`config.mk`:
```
export PLATFORM = asap7
export DESIGN_NAME = pop_sequence_monitor
export DESIGN_NICKNAME = d
export VERILOG_FILES = /design/src/rtl/pop_sequence_monitor.sv
export SDC_FILE = /design/constraint.sdc
export NUM_CORES = 1
export LEC_CHECK = 0
export ABC_AREA = 0
export BUFFER_PORTS_ARGS = -buffer_cell BUFx2_ASAP7_75t_R
export CORE_AREA = 1.5 1.5 19.8 20
export CORNER = TC
export DETAILED_ROUTE_END_ITERATION = 8
export DIE_AREA = 0 0 21.3 21.5
export PLACE_DENSITY = 0.78
export SETUP_SLACK_MARGIN = 2.0
export SLEW_MARGIN = 25
export SYNTH_ARGS = -nofsm -noshare
export SYNTH_HDL_FRONTEND = slang
export SYNTH_SLANG_ARGS = --single-unit
export TNS_END_PERCENT = 1
```
`constraint.sdc`:
```
# times in ps, capacitances in fF
create_clock -name clk -period 680 [get_ports clk]
set_clock_uncertainty 5 [all_clocks]
set_input_delay 34 -clock clk [delete_from_list [all_inputs] [get_ports clk]]
set_output_delay 34 -clock clk [all_outputs]
set_load 10 [all_outputs]
```
`src/rtl/pop_sequence_monitor.sv`:
```
// Receive-side checker for the POP pulse train (pump, probe, MW, sample).
// Tracks the phase sequence, measures each phase width in clk cycles, flags
// illegal vectors and phase timeouts, and latches a width set per good cycle.
module pop_sequence_monitor #(
    parameter int unsigned CNT_W       = 16,
    parameter int unsigned SYNC_STAGES = 2
) (
    input  logic             clk,
    input  logic             reset,
    input  logic             pump_in,
    input  logic             probe_in,
    input  logic             MW_in,
    input  logic             sample_in,
    output logic [CNT_W-1:0] pump_width,
    output logic [CNT_W-1:0] mw1_width,
    output logic [CNT_W-1:0] free_width,
    output logic [CNT_W-1:0] mw2_width,
    output logic [CNT_W-1:0] probe_width,
    output logic [CNT_W-1:0] sample_width,
    output logic             cycle_valid,
    output logic             seq_error,
    output logic [7:0]       error_count,
    output logic [3:0]       fsm_state
);

    typedef enum logic [3:0] {
        StIdle   = 4'd0,
        StPump   = 4'd1,
        StDark   = 4'd2,
        StMw1    = 4'd3,
        StFree   = 4'd4,
        StMw2    = 4'd5,
        StGap    = 4'd6,
        StDetect = 4'd7,
        StTail   = 4'd8
    } state_e;

    localparam logic [CNT_W-1:0] CntMax = {CNT_W{1'b1}};
    localparam logic [CNT_W-1:0] CntOne = {{(CNT_W-1){1'b0}}, 1'b1};

    // Vector encodings of {pump, probe, mw}
    localparam logic [2:0] VecNone  = 3'b000;
    localparam logic [2:0] VecMw    = 3'b001;
    localparam logic [2:0] VecProbe = 3'b010;
    localparam logic [2:0] VecPump  = 3'b100;

    logic [SYNC_STAGES-1:0] pump_sync_q, probe_sync_q, mw_sync_q, sample_sync_q;
    logic                   pump_prev_q;

    logic       p, r, m, s, p_rise;
    logic [2:0] vec;

    state_e state_q, state_d;
    logic   err, complete, start;

    logic [CNT_W-1:0] pump_cnt_q, pump_cnt_d;
    logic [CNT_W-1:0] mw1_cnt_q, mw1_cnt_d;
    logic [CNT_W-1:0] free_cnt_q, free_cnt_d;
    logic [CNT_W-1:0] mw2_cnt_q, mw2_cnt_d;
    logic [CNT_W-1:0] probe_cnt_q, probe_cnt_d;
    logic [CNT_W-1:0] sample_cnt_q, sample_cnt_d;
    // Dwell counter shared by DARK, GAP and TAIL; only used for timeout
    logic [CNT_W-1:0] dwell_cnt_q, dwell_cnt_d;

    logic [CNT_W-1:0] pump_width_q, mw1_width_q, free_width_q;
    logic [CNT_W-1:0] mw2_width_q, probe_width_q, sample_width_q;
    logic             cycle_valid_q, seq_error_q;
    logic [7:0]       error_count_q;

    // Input synchronizers plus the previous synchronized pump for edge detect
    always_ff @(posedge clk or posedge reset) begin
        if (reset) begin
            pump_sync_q   <= '0;
            probe_sync_q  <= '0;
            mw_sync_q     <= '0;
            sample_sync_q <= '0;
            pump_prev_q   <= 1'b0;
        end else begin
            pump_sync_q   <= {pump_sync_q[SYNC_STAGES-2:0], pump_in};
            probe_sync_q  <= {probe_sync_q[SYNC_STAGES-2:0], probe_in};
            mw_sync_q     <= {mw_sync_q[SYNC_STAGES-2:0], MW_in};
            sample_sync_q <= {sample_sync_q[SYNC_STAGES-2:0], sample_in};
            pump_prev_q   <= pump_sync_q[SYNC_STAGES-1];
        end
    end

    assign p      = pump_sync_q[SYNC_STAGES-1];
    assign r      = probe_sync_q[SYNC_STAGES-1];
    assign m      = mw_sync_q[SYNC_STAGES-1];
    assign s      = sample_sync_q[SYNC_STAGES-1];
    assign p_rise = p & ~pump_prev_q;
    assign vec    = {p, r, m};

    // State register
    always_ff @(posedge clk or posedge reset) begin
        if (reset) begin
            state_q <= StIdle;
        end else begin
            state_q <= state_d;
        end
    end

    // Next-state decode: legal stays/exits, timeouts, completion
    always_comb begin
        state_d  = state_q;
        err      = 1'b0;
        complete = 1'b0;
        start    = 1'b0;
        case (state_q)
            StIdle: begin
                // Anything other than a clean pump rise is ignored silently
                if (p_rise && vec == VecPump) begin
                    state_d = StPump;
                    start   = 1'b1;
                end
            end
            StPump: begin
                if (vec == VecPump) err = (pump_cnt_q == CntMax);
                else if (vec == VecNone) state_d = StDark;
                else err = 1'b1;
            end
            StDark: begin
                if (vec == VecNone) err = (dwell_cnt_q == CntMax);
                else if (vec == VecMw) state_d = StMw1;
                else err = 1'b1;
            end
            StMw1: begin
                if (vec == VecMw) err = (mw1_cnt_q == CntMax);
                else if (vec == VecNone) state_d = StFree;
                else err = 1'b1;
            end
            StFree: begin
                if (vec == VecNone) err = (free_cnt_q == CntMax);
                else if (vec == VecMw) state_d = StMw2;
                else err = 1'b1;
            end
            StMw2: begin
                if (vec == VecMw) err = (mw2_cnt_q == CntMax);
                else if (vec == VecNone) state_d = StGap;
                else if (vec == VecProbe) state_d = StDetect;
                else err = 1'b1;
            end
            StGap: begin
                if (vec == VecNone) err = (dwell_cnt_q == CntMax);
                else if (vec == VecProbe) state_d = StDetect;
                else err = 1'b1;
            end
            StDetect: begin
                if (vec == VecProbe) err = (probe_cnt_q == CntMax);
                else if (vec == VecNone) state_d = StTail;
                else if (vec == VecPump) complete = 1'b1;
                else err = 1'b1;
            end
            StTail: begin
                if (vec == VecNone) err = (dwell_cnt_q == CntMax);
                else if (vec == VecPump) complete = 1'b1;
                else err = 1'b1;
            end
            default: err = 1'b1;
        endcase
        if (complete) begin
            state_d = StPump;
            start   = 1'b1;
        end
        // Error wins over everything else
        if (err) begin
            state_d  = StIdle;
            complete = 1'b0;
            start    = 1'b0;
        end
    end

    // Phase counters: entry cycle loads 1, stay cycles increment
    always_comb begin
        pump_cnt_d   = pump_cnt_q;
        mw1_cnt_d    = mw1_cnt_q;
        free_cnt_d   = free_cnt_q;
        mw2_cnt_d    = mw2_cnt_q;
        probe_cnt_d  = probe_cnt_q;
        dwell_cnt_d  = dwell_cnt_q;
        sample_cnt_d = sample_cnt_q;
        if (start) begin
            pump_cnt_d  = CntOne;
            mw1_cnt_d   = '0;
            free_cnt_d  = '0;
            mw2_cnt_d   = '0;
            probe_cnt_d = '0;
            dwell_cnt_d = '0;
        end else if (!err) begin
            if (state_d != state_q) begin
                case (state_d)
                    StDark, StGap, StTail: dwell_cnt_d = CntOne;
                    StMw1:                 mw1_cnt_d   = CntOne;
                    StFree:                free_cnt_d  = CntOne;
                    StMw2:                 mw2_cnt_d   = CntOne;
                    StDetect:              probe_cnt_d = CntOne;
                    default:               ;
                endcase
            end else begin
                case (state_q)
                    StPump:                pump_cnt_d  = pump_cnt_q + CntOne;
                    StDark, StGap, StTail: dwell_cnt_d = dwell_cnt_q + CntOne;
                    StMw1:                 mw1_cnt_d   = mw1_cnt_q + CntOne;
                    StFree:                free_cnt_d  = free_cnt_q + CntOne;
                    StMw2:                 mw2_cnt_d   = mw2_cnt_q + CntOne;
                    StDetect:              probe_cnt_d = probe_cnt_q + CntOne;
                    default:               ;
                endcase
            end
        end
        // Sample restarts on every pump rise taken, otherwise counts while active
        if (start) begin
            sample_cnt_d = {{(CNT_W-1){1'b0}}, s};
        end else if (state_q != StIdle && s && sample_cnt_q != CntMax) begin
            sample_cnt_d = sample_cnt_q + CntOne;
        end
    end

    // Counter, latched-width and status registers
    always_ff @(posedge clk or posedge reset) begin
        if (reset) begin
            pump_cnt_q     <= '0;
            mw1_cnt_q      <= '0;
            free_cnt_q     <= '0;
            mw2_cnt_q      <= '0;
            probe_cnt_q    <= '0;
            dwell_cnt_q    <= '0;
            sample_cnt_q   <= '0;
            pump_width_q   <= '0;
            mw1_width_q    <= '0;
            free_width_q   <= '0;
            mw2_width_q    <= '0;
            probe_width_q  <= '0;
            sample_width_q <= '0;
            cycle_valid_q  <= 1'b0;
            seq_error_q    <= 1'b0;
            error_count_q  <= '0;
        end else begin
            pump_cnt_q    <= pump_cnt_d;
            mw1_cnt_q     <= mw1_cnt_d;
            free_cnt_q    <= free_cnt_d;
            mw2_cnt_q     <= mw2_cnt_d;
            probe_cnt_q   <= probe_cnt_d;
            dwell_cnt_q   <= dwell_cnt_d;
            sample_cnt_q  <= sample_cnt_d;
            cycle_valid_q <= complete;
            seq_error_q   <= err;
            if (complete) begin
                pump_width_q   <= pump_cnt_q;
                mw1_width_q    <= mw1_cnt_q;
                free_width_q   <= free_cnt_q;
                mw2_width_q    <= mw2_cnt_q;
                probe_width_q  <= probe_cnt_q;
                sample_width_q <= sample_cnt_q;
            end
            if (err && error_count_q != 8'hFF) begin
                error_count_q <= error_count_q + 8'd1;
            end
        end
    end

    // Output mapping
    always_comb begin
        pump_width   = pump_width_q;
        mw1_width    = mw1_width_q;
        free_width   = free_width_q;
        mw2_width    = mw2_width_q;
        probe_width  = probe_width_q;
        sample_width = sample_width_q;
        cycle_valid  = cycle_valid_q;
        seq_error    = seq_error_q;
        error_count  = error_count_q;
        fsm_state    = state_q;
    end

endmodule

```
# Word-level counts from Yosys, hierarchy flattened
# Cells that the tools add are included.
[totals]
ff_bits = 231
word_cells = 161
[classes]
n_bitwise = 2
addsub = 8
eq_ne = 34
reduce_logical = 22
muxes = 73
[ops]
columns = ["cell", "count"]
rows = [
  ["two-way mux 16 bit", 31],
  ["adder 16 x 1 -> 16 bit, second input constant", 7],
  ["equality test 16 bit, second input constant", 6],
  ["two-way mux 4 bit", 17],
  ["equality test 4 x 3 -> 1 bit, second input constant", 8],
  ["case mux 4 bit (8 select lines)", 1],
  ["two-way mux 1 bit", 22],
  ["AND reduction 3 bit", 6],
  ["equality test 4 x 2 -> 1 bit, second input constant", 4],
  ["inequality test 16 bit, second input constant", 1],
  ["inequality test 3 x 2 -> 1 bit, second input constant", 5],
  ["nonzero test 3 bit", 5],
  ["case mux 1 bit (9 select lines)", 1],
  ["adder 8 x 1 -> 8 bit, second input constant", 1],
  ["equality test 4 bit, second input constant", 2],
  ["inequality test 8 bit, second input constant", 1],
  ["OR reduction 3 bit", 2],
  ["equality test 4 x 1 -> 1 bit, second input constant", 1],
  ["logical AND 1 bit", 4],
  ["logical NOT 4 bit", 1],
  ["inequality test 4 bit", 1],
  ["nonzero test 2 bit", 2],
  ["nonzero test 4 bit", 1],
  ["equality test 3 x 1 -> 1 bit, second input constant", 1],
  ["other kinds (8)", 8],
]

# Longest topological paths before layout
# Gate-level depths: netlist of run 1.
[logic_depth]
word_depth = 13
mapped_depth = 14
ltp_nobuf = 10

# Worst setup path before layout of run 1
# Ideal clock, no wire load.
[synth_timing]
path_kind = "flip-flop to flip-flop"
from = "reg state_q[2], in the netlist fsm_state[2]"
to = "reg probe_cnt_q[11]"
path_buffers = 3
t_required_ps = 646.8
setup_ps = 28.2
arrival_time_ps = 468.1
path_stages_with_launch = 14
slack_ps = 178.8
cell_sequence = "DFFASRHQNx1 > BUFx4f > INVx1 > AND5x1 > AOI22x1 > AND4x1 > AND3x2 > INVx2 > AO221x2 > OR3x1 > BUFx6f > BUFx4f > OR3x1 > OAI21x1"
[synth_via]
word_cells_on_any_way = 41
cone_classes = "eq/ne (12); mux (26); reduce/logical (3)"
[synth_rtl]
columns = ["item", "line_no", "text"]
rows = [
  ["start: declaration", "53", "state_e state_q, state_d;"],
  ["start signal: assignment", "97", "state_q <= StIdle;"],
  ["start signal: assignment", "99", "state_q <= state_d;"],
  ["equality test 4 bit (tied with other cells)", "109", "case (state_q)"],
  ["case mux 1 bit (9 select lines) *", "109", ""],
  ["named net err", "54", "logic err, complete, start;"],
  ["two-way mux 4 bit", "166", "if (err) begin"],
  ["inequality test 4 bit", "190", "if (state_d != state_q) begin"],
  ["two-way mux 16 bit", "190", ""],
  ["two-way mux 16 bit", "189", "end else if (!err) begin"],
  ["two-way mux 16 bit", "182", "if (start) begin"],
  ["end signal: assignment", "243", "probe_cnt_q <= probe_cnt_d;"],
  ["end: declaration", "60", "logic [CNT_W-1:0] probe_cnt_q, probe_cnt_d;"],
]
# Mark *: on every way through the listed nets, which the timed path passes. The rest lies on a longest branch. The select of a mux whose other input is x is not followed.
# A chain may end at the register's enable or synchronous reset.

# Worst setup path in the final report of run 1
[layout_timing]
from = "reg state_q[3], in the netlist fsm_state[3]"
to = "reg free_cnt_q[0]"
[layout_via]
elab_chain_len = 10
word_cells_on_any_way = 41
cone_classes = "eq/ne (12); mux (26); reduce/logical (3)"
[layout_rtl]
columns = ["item", "line_no", "text"]
rows = [
  ["two-way mux 4 bit", "140, 145", ""],
  ["two-way mux 4 bit", "139", "else if (vec == VecNone) state_d = StGap;"],
  ["two-way mux 4 bit", "138", "if (vec == VecMw) err = (mw2_cnt_q == CntMax);"],
  ["case mux 4 bit (8 select lines)", "109", ""],
  ["two-way mux 4 bit", "161", "if (complete) begin"],
  ["two-way mux 4 bit", "166", ""],
  ["inequality test 4 bit", "190", ""],
  ["two-way mux 16 bit", "190", ""],
  ["two-way mux 16 bit", "189", ""],
  ["two-way mux 16 bit", "182", ""],
  ["end signal: assignment", "241", "free_cnt_q <= free_cnt_d;"],
  ["end: declaration", "58", "logic [CNT_W-1:0] free_cnt_q, free_cnt_d;"],
]
# Several ways; a longest one is shown, not always the timed one. The select of a mux whose other input is x is not followed.

==> results of run 1 <==
[synthesized netlist by cell type, types with 15 or more instances]
master / number / share of area [%]
NOR2x1: 70 / 3.4
AND4x1: 15 / 0.84
NAND2x1: 127 / 6.1
AND3x1: 56 / 2.7
OR2x2: 34 / 1.6
AND2x2: 40 / 1.9
OR4x1: 38 / 2.1
AO221x1: 17 / 1.4
OA21x2: 126 / 7.1
INVx1: 197 / 4.8
BUFx2: 48 / 1.9
OAI21x1: 41 / 2.6
AO21x1: 59 / 2.8
DFFASRHQNx1: 231 / 48
OR3x1: 57 / 2.7
[critical path, stage by stage (launching register included)]
cell and delay [ps]:
DFFASRHQNx1 54, BUFx3 32, INVx1 45, OR4x1 90, AO21x1 54, AND5x1 34, NAND3x1 38, AO221x2 49
OR3x1 77, BUFx3 54, OA21x2 28, AO21x1 18
[report_power, final]
group          switching [mW]  internal (mW)  total [mW]
combinational           0.174         0.0956       0.270
clock                   0.139          0.198       0.337
sequential             0.0360          0.266       0.302
total                   0.349          0.560       0.909
[cell type report]
| cell class | count | area share, % |
|---|---|---|
| clock buffer | 47 | 3.438 |
| clock inverter | 1 | 0.03473 |
| inverter | 200 | 4.230 |
| multi-input combinational | 779 | 37.64 |
| sequential | 231 | 41.71 |
| tap | 136 | 1.889 |
| tie | 231 | 4.813 |
| timing repair buffer | 153 | 6.244 |
[how the worst max path moves through the flow]
stage                                to  slack (ps)  cells past startpoint
final                     free_cnt_q[0]          77                     11
after global routing      free_cnt_q[0]          60                     11
after CTS                 free_cnt_q[0]          86                     11
after global placement    free_cnt_q[0]          98                     11
after floorplan             cycle_valid           5                      1
after detailed placement  free_cnt_q[0]          91                     11
[timing repair]
item                       4_1_cts  5_1_grt
setup endpoints to repair        0        0
hold buffers                    22        2
hold endpoints to repair       105       23
[metal layers]
layer / wire length (um) / track usage [%] / up-vias
M7: 0 / 0 / -
M6: 0 / 0 / 0
M5: 77 / 1.445 / 0
M4: 295 / 1.613 / 112
M3: 1765 / 18.53 / 743
M2: 1294 / 21.40 / 6974
M1: - / - / 4702
[cells by family after synthesis]
| kind of cell | share of synthesized area, % |
|---|---|
| and+or+nand+nor | 23.39 |
| AOI/OAI and AO/OA | 18.74 |
| buffers and inverters | 8.142 |
| DFF | 48.28 |
| xor gates and xnor gates | 1.423 |
| other | 0.02411 |
[flip-flops by register name, indices dropped and copies added (netlist names)]
name and cells:
pump_width 16, error_count 8, cycle_valid 1, free_width 16
mw1_cnt_q 16, dwell_cnt_q 16, probe_width 16, free_cnt_q 16
probe_cnt_q 16, mw1_width 16, probe_sync_q 2, pump_cnt_q 16
mw_sync_q 2, mw2_width 16, sample_width 16, sample_sync_q 2
mw2_cnt_q 16, pump_sync_q 2, fsm_state 4, seq_error 1
sample_cnt_q 16, pump_prev_q 1
==> impl_metrics.ini, run 1 <==
[run_status]
status = finished clean

[critical_path]
critPathLaunchType = register
regToRegStartpoint = fsm_state[3]
path_class = reg -> reg
worstPathArrival_ps = 679
required_ps = 755
cp_max_fo = 16
crit_start = fsm_state[3]
reg2regPathDepth = 11
reg2reg_to = free_cnt_q[0]
cp-end-kind = register
r2r_setup_slack_ps = 77

[cts]
path_clk_slew_ps = 16
ctsResizeCount = 0
insertion_delay_ps = 101
clk_path_buf_depth = 3
cts_tree = built
cts_num_sinks = 231
cts_setup_buffers = 0
cts_buffers = 27
root_buffer = BUFx4
htree_levels = 1

[timing]
fmax_ghz = 1.658
fin_crit_sh_pct = 88.69
hold_ws_ps = 8.305
finalWorstSetupSlack_ps = 76.94
setup_viol = 0
rsz0062_at_grt = no
finalHoldViolCount = 0
drv_slew = 0
post-route-min-period_ps = 603.1
setup-tns-final_ps = 0
max_slew_margin_pct = 34.87
worstMarginPinSlew_ps = 208.4

[global_routing]
grt_first_pass_wirelength_um = 5472
grt_max_degree = 131
grt_pass1_vias = 10983
grt_usage_pct = 8.818
grt_remaining_overflow = 0

[synthesis]
synth_ff_type = DFFASRHQNx1
netlist_instances = 1281
ys_ff_latch = 231
ys_seq_area_share_pct = 48.28
syn_area_um2 = 181.4
yosysWarnings = 1
syn_avg_cell_area_um2 = 0.1416
ys_async_sr_fraction_pct = 100.0
synth.distinct_cells = 42

[floorplanning]
dieArea_um2 = 458.0
io_pins = 116
initial_core_util_pct = 54.13
fp.dieW_um = 21.30
row_count = 68
die_y_um = 21.50
core_area_um2 = 335.1

[placement]
io_buffers = 115
gp_congestion = 0.5444
place_ws_ps = 90.98
dpl.cell_count = 1702
dpl_cell_area_um2 = 199.1
dp_hpwl_um = 2394

[power_and_ir_drop]
max-vdd-ir-drop_v = 0.002297
power_mw = 0.9092
power.leakage_nw = 170.5
pwr_density_cell_nw_per_um2 = 4331

[final_layout]
fin_nets = 1629
area_growth_pct = 15.73
multi_input_area_um2 = 79.01
finalNonFillerCells = 1778
drive_gt1_share_pct = 27.89
final_area_um2 = 209.9
fin_util_pct = 62.64
antenna-diode-count = 0
final_cell_mix = DFFASRHQNx1, TIEHIx1, INVx1
regArea_um2 = 87.57
fill_cells = 1731

[route]
drtIter0Drc = 336
wire_per_inst_um = 1.930
finalWirelength_um = 3431
final_antenna_net_count = 0
firstDrtPassIters = 4
vias = 12531
drc = 0
vias_per_cell = 7.048

[worst_hold_path]
hp-class = in -> async

[flow_run]
maxCapViolations = 0
Note: power is estimated with default switching activity, not from simulation.
==> run 2, diff against run 1 <==
Settings changed: CELL_PAD_IN_SITES_DETAIL_PLACEMENT set to 1, CELL_PAD_IN_SITES_GLOBAL_PLACEMENT set to 1, CORE_AREA 1.5 1.5 19.8 20 to 1.5 1.5 22 22.2, DIE_AREA 0 0 21.3 21.5 to 0 0 23.5 23.7, PLACE_DENSITY 0.78 to unset, PLACE_DENSITY_LB_ADDON set to 0.1, SLEW_MARGIN 25 to unset.
==> run 2 against run 1 <==
  * Cell area up 0.24%
  * Sequential power about the same
  * Die area up 22%
  * Wire length up 13%
  * Sequential share of layout area down 0.10 points
  * Largest cell class unchanged
  * Non-clock buffer count down 1
  * Combinational power about the same
  * Critical endpoint is now mw2_cnt_q[0]
  * Via count down 0.10%
  * First-iteration DRC count up 11%
==> impl_metrics.ini, run 2 (synthesis gave the netlist of run 1 again) <==
[run_status]
status = finished clean

[final_layout]
multi_input_area_um2 = 79.01
final_cell_mix = DFFASRHQNx1, TIEHIx1, INVx1
regArea_um2 = 87.57
antenna-diode-count = 0
area_growth_pct = 16.01
fill_cells = 2869
drive_gt1_share_pct = 28.07
fin_nets = 1630

[cts]
ctsResizeCount = 0
cts_buffers = 29
insertion_delay_ps = 103
root_buffer = BUFx4
clk_path_buf_depth = 3
htree_levels = 1
cts_num_sinks = 231
cts_setup_buffers = 0
path_clk_slew_ps = 16
cts_tree = built
holdBufCountCts = 24

[floorplanning]
die_y_um = 23.70
io_pins = 116
row_count = 76
initial_core_util_pct = 43.19
fp.dieW_um = 23.50
core_area_um2 = 420.0
dieArea_um2 = 557.0

[global_routing]
grt_pass1_vias = 11704
grt_remaining_overflow = 0
grt_usage_pct = 8.170
grt_max_degree = 117
grt_first_pass_wirelength_um = 6111

[critical_path]
cp_cell_sequence = OR4x1 -> OR5x1 -> OR4x1 -> AND5x1 -> NAND3x1 -> AO221x2 -> OR3x1 -> BUFx3 -> OA21x2 -> OA21x2
crit_family = simple AND/OR/NAND/NOR gates
cp_max_fo = 16
cp_slowest_cell = OR3x1
crit_buf_inv = 1
slowest_delay_ps = 88
cp-end-kind = register
path_class = reg -> reg
critPathLaunchType = register
required_ps = 756
worstPathArrival_ps = 666

[route]
firstDrtPassIters = 4
finalWirelength_um = 3861
final_antenna_net_count = 0
drtIter0Drc = 374
vias = 12518
drc = 0
vias_per_cell = 6.962
wire_per_inst_um = 2.147

[placement]
io_buffers = 115
dp_hpwl_um = 2694
gp_congestion = 0.5577

[power_and_ir_drop]
max-vdd-ir-drop_v = 0.001552
pwr_density_cell_nw_per_um2 = 4608
power.leakage_nw = 169.1
power_mw = 0.9696

[timing]
drv_slew = 0
fin_crit_sh_pct = 86.79
setup-tns-final_ps = 0
fmax_ghz = 1.694
rsz0062_at_grt = no
post-route-min-period_ps = 590.2
setup_viol = 0
finalHoldViolCount = 0
worstMarginPinSlew_ps = 292.9
max_slew_margin_pct = 8.469

[worst_hold_path]
hp-class = in -> reg

[flow_run]
maxCapViolations = 0
## run 2: cell count changes in the layout (fill, tap and decap cells not counted), sizes merged
cell  previous run  this run
INV            201       202
BUF            200       203
## run 2: metal layers
layer	up-vias	wire length [um]	GRT usage, %
M6	0	0	0
M1	4706	-	-
M4	111	246	1.879
M2	7255	1613	19.41
M3	446	1911	16.99
M7	-	0	0
M5	0	90	1.516
## run 2: per-stage QoR
step	cell area, um2	utilization (%)	instances	setup WS [ps]	hold slack [ps]
2_1_floorplan	191.5	-	1511	5.261	18.62
3_3_place_gp	199.8	47.57	1720	96.60	34.52
3_5_place_dp	199.8	47.57	1720	91.81	34.61
4_1_cts	210.4	50.09	1797	86.41	3.568
5_1_grt	210.4	50.11	1798	70.44	4.560
6_report	210.4	50.11	1798	89.80	12.48
## run 2: layout make-up
class / count / share of cell area, %
flip-flops and latches: 231 / 41.61
well taps: 152 / 2.106
multi-input cells: 779 / 37.55
repair buffers: 152 / 5.515
clock inverters: 2 / 0.06929
inverters: 200 / 4.219
clock buffers: 51 / 4.129
tie cells: 231 / 4.801
## run 2: final timing paths
kind	startpoint	to	slack, ps	depth (start not counted)
max reg2reg	pump_cnt_q[0]	mw2_cnt_q[0]	90	10
max	pump_cnt_q[0]	mw2_cnt_q[0]	90	10
min reg2reg	sample_sync_q[0]	sample_sync_q[1]	38	1
min	pump_in	pump_sync_q[0]	12	6
min in group asynchronous	reset	pump_width[4]	22	7
max in group asynchronous	reset	free_width[12]	553	7
## run 2: worst register-to-register path: cells and delay by family (launching register included)
kind	cells	stage delay, ps
AOI/OAI and AO/OA	3	96
buffers and inverters	1	56
DFF	1	79
and+or+nand+nor	6	332
## run 2: power breakdown
| part | switching [mW] | total [mW] | internal, mW |
|---|---|---|---|
| registers | 0.0347 | 0.301 | 0.266 |
| clock network | 0.150 | 0.397 | 0.247 |
| logic | 0.177 | 0.272 | 0.0945 |
| total | 0.362 | 0.970 | 0.607 |
==> run 3, diff against run 2 <==
Settings changed: CORE_AREA 1.5 1.5 22 22.2 to 2.5 2.5 23 23.2, DIE_AREA 0 0 23.5 23.7 to 0 0 25.5 25.7.
==> run 3 against run 2 <==
  * The run now ends with max-slew violations unresolved
  * Die area rose by 18%
  * Clock-buffer cell count fell by 4
  * Cell area fell by 0.77%
  * Sequential power barely moved
  * Utilization rose by 0.41 points
  * Global-route usage fell by 1.0 points
  * Critical path depth rose by 2
  * Combinational power barely moved
  * Sequential share of layout area rose by 0.32 points
  * Final cell count fell by 0.33%
  * Wire length rose by 3.2%
  * Sequential cell count did not move
==> impl_metrics.ini, run 3 (synthesis gave the netlist of run 1 again) <==
[run_status]
status = complete, but fails checks
violations = max-slew violations

[route]
firstDrtPassIters = 4
drc = 0
drtIter0Drc = 286
wire_per_inst_um = 2.223
final_antenna_net_count = 0
vias_per_cell = 6.906
finalWirelength_um = 3983
vias = 12375

[cts]
path_clk_slew_ps = 17
clk_path_buf_depth = 3
cts_buffers = 29
htree_levels = 1
insertion_delay_ps = 104
cts_num_sinks = 231
root_buffer = BUFx4
cts_tree = built

[power_and_ir_drop]
switchingPower_mw = 0.3584
combPwrFrac_pct = 30.1
clock_power_share_pct = 37.0
max-vdd-ir-drop_v = 0.001584
swShare_pct = 39.34
power_mw = 0.9110
pwr_density_cell_nw_per_um2 = 4363
internal_power_mw = 0.5525
power.leakage_nw = 166.5
pwr-share-seq_pct = 33.0

[timing]
finalWorstSetupSlack_ps = 90.38
fmax_ghz = 1.696
finalHoldViolCount = 0
drv_slew = 95
setup_viol = 0
setup-tns-final_ps = 0
fin_crit_sh_pct = 86.71
post-route-min-period_ps = 589.6
rsz0062_at_grt = no
worstMarginPinSlew_ps = 470.5
max_slew_margin_pct = -47.03

[final_layout]
antenna-diode-count = 0
drive_gt1_share_pct = 27.89
final_cell_mix = DFFASRHQNx1, TIEHIx1, INVx1
fin_nets = 1629
area_growth_pct = 15.12

[placement]
dp_hpwl_um = 2810
gp_congestion = 0.5417
place_ws_ps = 105.7
io_buffers = 115

[flow_run]
maxCapViolations = 0

[floorplanning]
die_y_um = 25.70
initial_core_util_pct = 43.88
io_pins = 116
fp.dieW_um = 25.50
row_count = 75
dieArea_um2 = 655.4
core_area_um2 = 413.3

[critical_path]
cp_slowest_cell = OR4x1
required_ps = 770
crit_start = fsm_state[3]
worstPathArrival_ps = 680
slowest_delay_ps = 63
reg2regPathDepth = 12
crit_top_cell = BUFx3
cp-end-kind = register
cp_max_fo = 58
path_class = reg -> reg
regToRegStartpoint = fsm_state[3]
critPathLaunchType = register
cp_cell_sequence = BUFx3 -> INVx1 -> OR4x1 -> BUFx3 -> AO21x1 -> NAND2x1 -> AND4x1 -> XNOR2x2 -> AND3x2 -> BUFx10 -> NOR2x1 -> AO221x1

[global_routing]
grt_usage_pct = 7.135
grt_max_degree = 122
grt_remaining_overflow = 0
grt_first_pass_wirelength_um = 6250
grt_pass1_vias = 11692

[worst_hold_path]
hp-class = in -> reg
min_delay_path_depth = 6
hold_path.startpoint = pump_in
==> run 3: power groups by stage <==
stage / clock (mW) / sequential (mW) / combinational (mW)
global route: 0.359 / 0.302 / 0.289
floorplan: 0 / 0.295 / 0.269
global placement: 0 / 0.306 / 0.269
CTS: 0.343 / 0.301 / 0.275
detailed placement: 0 / 0.306 / 0.272
finish: 0.337 / 0.300 / 0.274
==> run 3: area by class of cell <==
| class | count | area [um2] |
|---|---|---|
| flip-flops and latches | 231 | 87.57 |
| well taps | 150 | 4.374 |
| repair buffers | 151 | 11.68 |
| clock buffers | 47 | 6.940 |
| multi-input cells | 779 | 79.01 |
| clock inverters | 3 | 0.2624 |
| fillers | 2790 | 204.5 |
| inverters | 200 | 8.879 |
| tie cells | 231 | 10.10 |
==> run 3: worst max-delay path, delay by kind of cell, from the launching register on <==
family / cells / cell delay, ps
xor gates and xnor gates: 1 / 32
and+or+nand+nor: 5 / 225
buffers and inverters: 4 / 165
AOI/OAI and AO/OA: 2 / 70
DFF: 1 / 55
==> run 3: metrics by stage <==
step,cell area (um2),std cells,hold WS (ps),util (%)
after floorplan,191.5,1511,18.62,-
after global placement,199.7,1717,34.50,48.31
after detailed placement,199.7,1717,34.55,48.31
after CTS,208.7,1791,3.807,50.50
after global routing,208.8,1792,5.019,50.52
final,208.8,1792,11.56,50.52
==> run 3: final timing paths <==
| check | to | slack (ps) |
|---|---|---|
| min | pump_sync_q[0] | 12 |
| max reg2reg | mw1_cnt_q[12] | 90 |
| min in group asynchronous | mw1_width[6] | 16 |
| min reg2reg | mw_sync_q[1] | 38 |
| max in group asynchronous | pump_sync_q[1] | 491 |
| max | mw1_cnt_q[12] | 90 |
==> run 3: timing repair <==
action,CTS,global route
setup buffers,0,0
hold endpoints to repair,59,7
setup endpoints to repair,0,0
hold buffers,24,1
==> run 3: routing by layer <==
layer | global-route usage, % | share of wire [%] | up-vias | routed length [um]
M3 | 14.79 | 50 | 455 | 1994
M6 | 0 | 0 | 0 | 0
M4 | 2.069 | 7.2 | 104 | 288
M5 | 1.353 | 2.9 | 0 | 116
M7 | 0 | 0 | - | 0
M1 | - | - | 4701 | -
M2 | 16.45 | 40 | 7115 | 1583
